[src/rtl/restador_circular.sv]
// Registered WIDTH-bit subtractor Y = A - B (mod 2^WIDTH) with Z/N/C/V flags.
// One-cycle latency, one operation per cycle; outputs hold while in_valid is low.
module restador_circular #(
    parameter int WIDTH = 4
) (
    input  logic             clk,
    input  logic             rst,
    input  logic             in_valid,
    input  logic [WIDTH-1:0] A,
    input  logic [WIDTH-1:0] B,
    output logic [WIDTH-1:0] Y,
    output logic             Z,
    output logic             N,
    output logic             C,
    output logic             V,
    output logic             out_valid
);

    typedef struct packed {
        logic [WIDTH-1:0] y;
        logic             z;
        logic             n;
        logic             c;
        logic             v;
    } res_t;

    logic [WIDTH:0] s;
    res_t           res_d;
    res_t           res_q;

    // Top bit of the extended sum is the carry-out: 1 means no borrow.
    assign s = {1'b0, A} + {1'b0, ~B} + {{WIDTH{1'b0}}, 1'b1};

    always_comb begin
        res_d   = '0;
        res_d.y = s[WIDTH-1:0];
        res_d.z = (s[WIDTH-1:0] == '0);
        res_d.n = s[WIDTH-1];
        res_d.c = s[WIDTH];
        res_d.v = (A[WIDTH-1] != B[WIDTH-1]) && (s[WIDTH-1] != A[WIDTH-1]);
    end

    always_ff @(posedge clk) begin
        if (rst) begin
            res_q     <= '{y: '0, z: 1'b1, n: 1'b0, c: 1'b0, v: 1'b0};
            out_valid <= 1'b0;
        end else begin
            out_valid <= in_valid;
            if (in_valid)
                res_q <= res_d;
        end
    end

    assign Y = res_q.y;
    assign Z = res_q.z;
    assign N = res_q.n;
    assign C = res_q.c;
    assign V = res_q.v;

endmodule

[config.mk]
export PLATFORM = ihp-sg13g2
export DESIGN_NAME = restador_circular
export DESIGN_NICKNAME = d
export VERILOG_FILES = /design/src/rtl/restador_circular.sv
export SDC_FILE = /design/constraint.sdc
export NUM_CORES = 1
export LEC_CHECK = 0
export BUFFER_PORTS_ARGS = -buffer_cell sg13g2_buf_2
export CORE_AREA = 18 18 81 84
export CTS_CLUSTER_SIZE = 8
export DETAILED_ROUTE_END_ITERATION = 10
export DIE_AREA = 0 0 99 102
export GPL_TIMING_DRIVEN = 0
export PLACE_DENSITY = 0.5
export SLEW_MARGIN = 40
export SYNTH_ARGS = -nofsm -noshare
export SYNTH_HDL_FRONTEND = slang
export SYNTH_SLANG_ARGS = --single-unit
export TNS_END_PERCENT = 5
[constraint.sdc]
create_clock -name clk -period 0.8 [get_ports clk]
set_input_delay 0.08 -clock clk [delete_from_list [all_inputs] [get_ports clk]]
set_output_delay 0.08 -clock clk [all_outputs]
set_load 0.01 [all_outputs]
==> impl_metrics.ini, run 1 <==
[pwr]
peakVddDrop_uv = 3483
seqPwrFrac = 0.665
comb_power_share = 0.161
power_uw = 870.5
leakagePower_nw = 185.7
internal_power_uw = 711.7
switching_share = 0.1821
power.share.clock = 0.174
powerDensity_nw_per_um2 = 782.6
power_switching_uw = 158.5

[setup_path]
cp.arrival_ns = 0.77
crit_type = in -> reg
cp-end-kind = flip-flop
ff2ff_setup_slack_ns = 0.33
reg2reg_from = V
crit_path_start = A[0]
crit_fanout = 5
crit_path_end = V
start_kind = primary input
r2r-end = V
crit_required_ns = 0.83
reg2regPathDepth = 2

[cts]
path_clk_slew_ns = 0.05
tritoncts = built
cts_buffers = 3
clockBufferDepth = 2
root_buffer = buf_2
cts-resized-gates = 0
postCtsHoldBufs = 0
cts.sinks = 8
clk_latency_ns = 0.15
cts_setup_buffers = 0
htreeDepth = 1

[sta]
skew_ns = 0
fin_crit_ns = 0.7451
slew_viol_final = 0
drv_fanout = 0
worst_pin_slew_ns = 0.1534
rsz0062_at_grt = false
max_freq_mhz = 1342
timing.final.crit_share = 0.9313
setup_viol = 0
slew_headroom = 0.9388
hold_violations = 0

[grt]
grt_use_metal4 = 0
grt_most_used_layer = Metal2
grt_overflow = 0
grt_pass1_wl_microns = 2491
antenna_found_initial = 0
grt.total_usage = 0.02315
grtUsagemetal2 = 0.05830
grt_max_degree = 9
grt_pass1_vias = 448
grt_use_metal3 = 0.03642

[finish]
final_core_util = 0.2774
antenna_cells = 0
drive_gt1_frac = 0.3023
syn_to_final_growth_pct = 30.15
regArea_sq_um = 391.9
multiInputGateArea_sq_um = 426.4
nFillCells = 277
fin_nets = 99

[floorplanning]
die_area_sq_um = 10100
start_util = 0.2131
nWellTaps = 0
io_pins = 20
chipHeight_microns = 102
rows = 17
die_w_microns = 99
core_area_sq_um = 4010

[yosys]
synth_area_sq_um = 854.6
synth-seq-cells = 8
synth_area_per_cell_sq_um = 15.26
ys_types = 22
synthFlopType = dfrbpq_1
ys_seq_area_frac = 0.4586
syn-instance-count = 56
yosys_warnings = 1

[route]
dr.pass1.iters = 2
wl_metal3_microns = 727
vias_per_cell = 4.919
drt-initial-drc-count = 20
drcViolationCount = 0
metal2Wirelength_microns = 853
drt-wirelength-per-cell_microns = 18.45
wl_microns = 1587
vias = 423
metal4WireLength_microns = 6
ant_nets = 0

[placed_design]
detailed_place_hpwl_microns = 1359
io_buffers = 19
gp_congestion = 0.4790

[flow_run]
drv_cap = 0

[hold_path]
hp-class = in -> reg

[outcome]
outcome = finished, final reports clean
cell families after synthesis:
kind of cell	count (synthesis)	synth area share
buffers and inverters	5	0.03397
and+or+nand+nor	23	0.2378
muxes	2	0.04459
DFF	8	0.4586
AOI/OAI and AO/OA	14	0.1656
other	1	0.008493
xor gates and xnor gates	3	0.05096
worst min-delay path by stage:
stage,start,endpoint,slack (ns),cells past startpoint
3_5_place_dp,rst,Y[2],0.26,2
2_1_floorplan,rst,Y[2],0.13,1
6_report,rst,Y[2],0.1,2
3_3_place_gp,rst,Y[2],0.26,2
5_1_grt,rst,Y[1],0.1,2
4_1_cts,rst,Y[2],0.1,2
synthesized netlist by cell type, types with 2 or more instances:
cell | instances | share of area
xnor2_1 | 3 | 0.051
nand2b_1 | 2 | 0.021
o21ai_1 | 5 | 0.053
nand2_1 | 5 | 0.042
dfrbpq_1 | 8 | 0.46
nor2_1 | 8 | 0.068
inv_1 | 4 | 0.025
a21oi_1 | 6 | 0.064
nor2b_1 | 2 | 0.021
registers in the layout, summed over array words and instances (netlist names):
register / cells
Y: 4
C: 1
V: 1
Z: 1
out_valid: 1
worst max-delay path, stage by stage:
cell and delay [ns]:
buf_2 0.06, nand2b_2 0.11, a221oi_1 0.09, nor3_2 0.17, mux2_1 0.20, a21oi_2 0.06
routing by layer:
layer   up-vias  part of all wire
Metal4        0            0.0038
Metal5        -                 0
Metal2      173              0.54
Metal1      248                 -
Metal3        2              0.46
metrics by stage:
step | TNS, ns | hold WS, ns | std cells | cell area (sq um) | worst slack, ns
finish | 0 | 0.09735 | 86 | 1112 | 0.05495
floorplan | 0 | 0.1327 | 63 | 905.4 | 0.03990
CTS | 0 | 0.09535 | 86 | 1112 | 0.05833
global route | 0 | 0.09903 | 86 | 1112 | 0.01069
detailed placement | -0.2062 | 0.2580 | 83 | 1085 | -0.09897
global placement | -0.1675 | 0.2575 | 82 | 1078 | -0.09109
area by class of cell:
| type | count | share of cell area |
|---|---|---|
| Inverter | 4 | 0.01958 |
| Timing Repair Buffer | 20 | 0.1615 |
| Buffer | 1 | 0.006525 |
| Sequential cell | 8 | 0.3524 |
| Clock buffer | 3 | 0.02447 |
| Tie cell | 8 | 0.05220 |
| Multi-Input combinational cell | 42 | 0.3834 |
power groups by stage:
stage               logic [mW]  registers [mW]  clock network [mW]
detailed placement       0.141           0.586                   0
CTS                      0.142           0.579               0.161
floorplan               0.0732           0.590                   0
global route             0.156           0.580               0.179
finish                   0.140           0.579               0.151
global placement         0.139           0.585                   0
placed cells by master, fill, tap and decap left out:
cell / count
a21o_1: 1
nor3_2: 1
nand2_1: 5
mux2_1: 1
nor3_1: 1
buf_2: 22
tiehi: 8
nand2b_2: 1
nand3_1: 1
buf_1: 2
nand4_1: 1
dfrbpq_1: 8
or3_1: 1
a21oi_1: 6
nor2b_1: 2
mux2_2: 1
xnor2_1: 3
a221oi_1: 1
nand2b_1: 2
o21ai_1: 5
inv_1: 4
a21oi_2: 1
nor2_1: 8
Note: power is estimated with default switching activity, not from simulation.
==> run 2, diff against run 1 <==
PLACE_DENSITY = 0.49   (was 0.5)
clock period = 1 ns   (was 0.8 ns; I/O delays follow)
==> run 2 against run 1 <==
  * Routed wire length is 0.95% higher
  * Flip-flop and latch count unchanged
  * Non-clock buffer count stayed put
  * Critical path type unchanged
  * Largest cell class unchanged
  * Largest power group unchanged
  * Highest routed layer unchanged
==> impl_metrics.ini, run 2 (synthesis results as in run 1) <==
[cts]
clk_latency_ns = 0.15
cts_setup_buffers = 0
htreeDepth = 1
path_clk_slew_ns = 0.04
postCtsHoldBufs = 0
cts-resized-gates = 0
root_buffer = buf_2
tritoncts = built
cts.sinks = 8
cts_buffers = 3
clockBufferDepth = 2

[grt]
grt.total_usage = 0.02441
grt_max_degree = 9
grt_pass1_vias = 460
grt_pass1_wl_microns = 2548
grt_overflow = 0
antenna_found_initial = 0

[route]
drcViolationCount = 0
vias = 428
drt-initial-drc-count = 13
dr.pass1.iters = 3
ant_nets = 0
drt-wirelength-per-cell_microns = 18.63
wl_microns = 1602
vias_per_cell = 4.977

[hold_path]
hold_start = rst
min_path_cells = 2
whs_endpoint = Y[2]
hp-class = in -> reg

[sta]
rsz0062_at_grt = false
fin_crit_ns = 0.7592
worst_pin_slew_ns = 0.1641
finalHoldWorstSlack_ns = 0.1129
drv_fanout = 0
slew_viol_final = 0
setup_viol = 0
skew_ns = 0
timing.final.crit_share = 0.7592
max_freq_mhz = 1317
slew_headroom = 0.9346
hold_violations = 0
fin_tns_setup_ns = 0

[setup_path]
start_kind = primary input
r2r-end = Y[3]
crit_fanout = 5
reg2reg_from = Y[3]
cp-end-kind = flip-flop
crit_type = in -> reg
crit_required_ns = 1.02
reg2regPathDepth = 2
cp.arrival_ns = 0.78
ff2ff_setup_slack_ns = 0.52

[floorplanning]
io_pins = 20
die_w_microns = 99
start_util = 0.2131
nWellTaps = 0
die_area_sq_um = 10100
chipHeight_microns = 102
rows = 17
core_area_sq_um = 4010

[outcome]
outcome = finished, final reports clean

[pwr]
power.share.clock = 0.178
switching_share = 0.1853
leakagePower_nw = 180.9
powerDensity_nw_per_um2 = 628.5
power_switching_uw = 129.5
peakVddDrop_uv = 1279
comb_power_share = 0.160
seqPwrFrac = 0.662
internal_power_uw = 569.4

[finish]
final_common_cell = buf_2
drive_gt1_frac = 0.3023
final_area_sq_um = 1112
final_cell_mix = buf_2, dfrbpq_1, tiehi, nor2_1, a21oi_1
nFillCells = 296
syn_to_final_growth_pct = 30.15
final_cells = 86
fin_nets = 99
antenna_cells = 0
largest_register_ffs = 4

[placed_design]
gp_congestion = 0.4700
io_buffers = 19
detailed_place_hpwl_microns = 1397
placed_area_sq_um = 1085
dp_cells = 83

[flow_run]
drv_cap = 0
-- run 2: cell counts in the layout (fill, tap and decap cells not counted) --
No cell type changed its count.
-- run 2: power groups by stage --
stage | Clock (mW) | Sequential [mW] | Combinational (mW)
after floorplan | 0 | 0.472 | 0.0586
after global placement | 0 | 0.468 | 0.112
after detailed placement | 0 | 0.469 | 0.113
after CTS | 0.132 | 0.463 | 0.114
after global routing | 0.151 | 0.464 | 0.126
final | 0.125 | 0.463 | 0.112
-- run 2: layout make-up --
class | instances | area (sq um) | area share
multi-input cells | 42 | 426.4 | 0.3834
tie cells | 8 | 58.06 | 0.05220
plain buffers | 1 | 7.258 | 0.006525
clock buffers | 3 | 27.22 | 0.02447
flip-flops and latches | 8 | 391.9 | 0.3524
inverters | 4 | 21.77 | 0.01958
repair buffers | 20 | 179.6 | 0.1615
-- run 2: worst max path at each step --
stage          cells after the start      from  slack [ns]   end
2_1_floorplan                      5      A[0]        0.22     V
3_3_place_gp                       6      A[0]        0.08     V
3_5_place_dp                       6      A[0]        0.07  Y[3]
4_1_cts                            6      A[0]        0.23  Y[3]
5_1_grt                            7  in_valid        0.19  Y[3]
6_report                           6      A[0]        0.24  Y[3]
-- run 2: metrics by stage --
step	utilization	total power [mW]	worst slack [ns]
after CTS	0.2774	0.7085	0.2333
after global placement	0.2688	0.5802	0.08481
after global routing	0.2774	0.7404	0.1887
final	0.2774	0.6991	0.2408
after detailed placement	0.2706	0.5824	0.07160
after floorplan	-	0.5309	0.2199
-- run 2: layer usage --
metal	track usage	wire [microns]	up-vias
Metal5	0	0	-
Metal4	0	3	0
Metal3	0.03493	642	2
Metal2	0.06582	956	179
Metal1	-	-	247
-- run 2: worst max-delay path: stages --
cell and delay (ns):
buf_2 0.06, nand2b_2 0.11, a221oi_1 0.10, nor3_2 0.16
mux2_2 0.21, o21ai_1 0.04
==> run 3, diff against run 2 <==
ABC_AREA = 1   (was unset)
clock period = 0.8 ns   (was 1 ns; I/O delays follow)
==> run 3 against run 2 <==
  * Register-to-register slack got worse by 0.17 ns
  * Cell count did not move
  * Critical path depth up 2
  * Largest cell class is now flip-flops and latches
  * Highest routed layer unchanged
  * Power is 26% higher
  * Flip-flop and latch count is the same
==> impl_metrics.ini, run 3 <==
[placed_design]
io_buffers = 18
detailed_place_hpwl_microns = 1306
placed_area_sq_um = 1060
gp_congestion = 0.4734

[sta]
slew_headroom = 0.9366
drv_fanout = 0
skew_ns = 0
max_freq_mhz = 1542
fin_tns_setup_ns = 0
hold_violations = 0
timing.final.crit_share = 0.8105
fin_crit_ns = 0.6484
worst_pin_slew_ns = 0.1589
setup_viol = 0
slew_viol_final = 0
rsz0062_at_grt = false

[route]
metal4WireLength_microns = 2
vias = 404
vias_per_cell = 4.698
metal2Wirelength_microns = 811
drt-wirelength-per-cell_microns = 17.70
dr.pass1.iters = 4
drt-initial-drc-count = 15
wl_microns = 1522
ant_nets = 0
wl_metal3_microns = 708
drcViolationCount = 0

[pwr]
powerDensity_nw_per_um2 = 809.3
power.share.clock = 0.175
power_switching_uw = 165.5
seqPwrFrac = 0.660
internal_power_uw = 713.9
peakVddDrop_uv = 5912
switching_share = 0.1882
leakagePower_nw = 183.6
comb_power_share = 0.165

[finish]
final_area_sq_um = 1087
drive_gt1_frac = 0.3605
syn_to_final_growth_pct = 29.65
largest_register_ffs = 4
regArea_sq_um = 391.9
nFillCells = 300
final_common_cell = buf_2
multiInputGateArea_sq_um = 381.0
fin_nets = 99
antenna_cells = 0
final_cell_mix = buf_2, dfrbpq_1, tiehi, nand2_1, a21oi_1

[cts]
tritoncts = built
cts_setup_buffers = 0
postCtsHoldBufs = 0
root_buffer = buf_2
clockBufferDepth = 2
cts.sinks = 8
cts_buffers = 3
cts-resized-gates = 0
path_clk_slew_ns = 0.05
htreeDepth = 1
clk_latency_ns = 0.15

[setup_path]
cp.arrival_ns = 0.68
cp_slowest_cell = buf_1
max_stage_delay_ns = 0.16
cpMostUsedCell = nand2_1
crit_type = in -> reg
worstPathCellList = buf_2 > buf_1 > o21ai_1 > inv_1 > nand3_1 > nor2_1 > nand2_1 > nand2_1
crit_required_ns = 0.84
start_kind = primary input
cp-end-kind = flip-flop
crit_path_start = in_valid
reg2reg_from = Y[3]
crit_fanout = 8

[yosys]
synth-seq-cells = 8
synth_area_per_cell_sq_um = 14.71
synthFlopType = dfrbpq_1
syn-instance-count = 57
synth_area_sq_um = 838.3
synthTopCellsByArea = dfrbpq_1, a21oi_1, nand2_1
synthTopCellsByCount = dfrbpq_1, nand2_1, a21oi_1
yosys.area.top_type = dfrbpq_1
ys_seq_area_frac = 0.4675
yosys_warnings = 1
ys_types = 19
yosys.area.top_type_share = 0.4675

[floorplanning]
io_pins = 20
die_w_microns = 99
rows = 17
die_area_sq_um = 10100
nWellTaps = 0
start_util = 0.2090
core_area_sq_um = 4010
chipHeight_microns = 102

[grt]
antenna_found_initial = 0
grt_pass1_wl_microns = 2563
grt_max_degree = 9
grt_overflow = 0
grt.total_usage = 0.02336
grt_pass1_vias = 476

[hold_path]
hold_start = rst
hp-class = in -> reg

[outcome]
outcome = finished, final reports clean

[flow_run]
drv_cap = 0
==> run 3: cell count changes in the layout (fill, tap and decap cells not counted), sizes merged, moves of 2 or more <==
| cell | previous run | this run |
|---|---|---|
| inv | 4 | 7 |
| nand2b | 3 | 1 |
| nor2b | 2 | 4 |
| nand2 | 5 | 9 |
| nor2 | 8 | 5 |
| mux2 | 2 | 0 |
==> run 3: worst max-delay path, delay by kind of cell <==
family	cells	cell delay, ns
compound gates	1	0.08
buf+inv	3	0.28
simple gates	4	0.23
==> run 3: layer usage <==
metal | up-vias | GRT usage | share of wire
Metal2 | 165 | 0.05642 | 0.53
Metal4 | 0 | 0 | 0.0013
Metal1 | 237 | - | -
Metal5 | - | 0 | 0
Metal3 | 2 | 0.03865 | 0.47
==> run 3: final cells by class <==
class	instances	area share
Sequential cell	8	0.3606
Timing Repair Buffer	19	0.1569
Clock buffer	3	0.02504
Multi-Input combinational cell	39	0.3506
Tie cell	8	0.05342
Inverter	7	0.03840
Buffer	2	0.01502
==> run 3: path summary, 6_finish.rpt <==
check | endpoint | slack (ns) | cells past startpoint
max reg2reg | Y[3] | 0.35 | 2
min reg2reg | C | 0.31 | 2
max | Z | 0.15 | 8
min | V | 0.07 | 2
==> run 3: logic make-up (layout without fill, tap and decap cells) <==
group / Yosys count / in the layout / synth area share
buf+inv: 9 / 31 / 0.06926
other cells: 1 / 8 / 0.008658
flops: 8 / 8 / 0.4675
xor+xnor: 4 / 4 / 0.06926
compound gates: 14 / 14 / 0.1580
simple gates: 21 / 21 / 0.2273
==> run 3: metrics by stage <==
stage / hold WS [ns] / total power [mW] / util / setup slack [ns] / std cells
2_1_floorplan: 0.1327 / 0.6750 / - / 0.1355 / 64
3_3_place_gp: 0.2315 / 0.7319 / 0.2624 / 0.004144 / 82
3_5_place_dp: 0.2331 / 0.7353 / 0.2643 / -0.01250 / 83
4_1_cts: 0.06928 / 0.8896 / 0.2710 / 0.1473 / 86
5_1_grt: 0.06680 / 0.9286 / 0.2710 / 0.06993 / 86
6_report: 0.07271 / 0.8796 / 0.2710 / 0.1516 / 86
==> run 3: power by group through the flow <==
stage / clock network [mW] / registers (mW) / logic, mW
after floorplan: 0 / 0.592 / 0.0826
after CTS: 0.161 / 0.581 / 0.148
after global routing: 0.182 / 0.582 / 0.165
after global placement: 0 / 0.587 / 0.145
final: 0.154 / 0.581 / 0.145
after detailed placement: 0 / 0.588 / 0.147
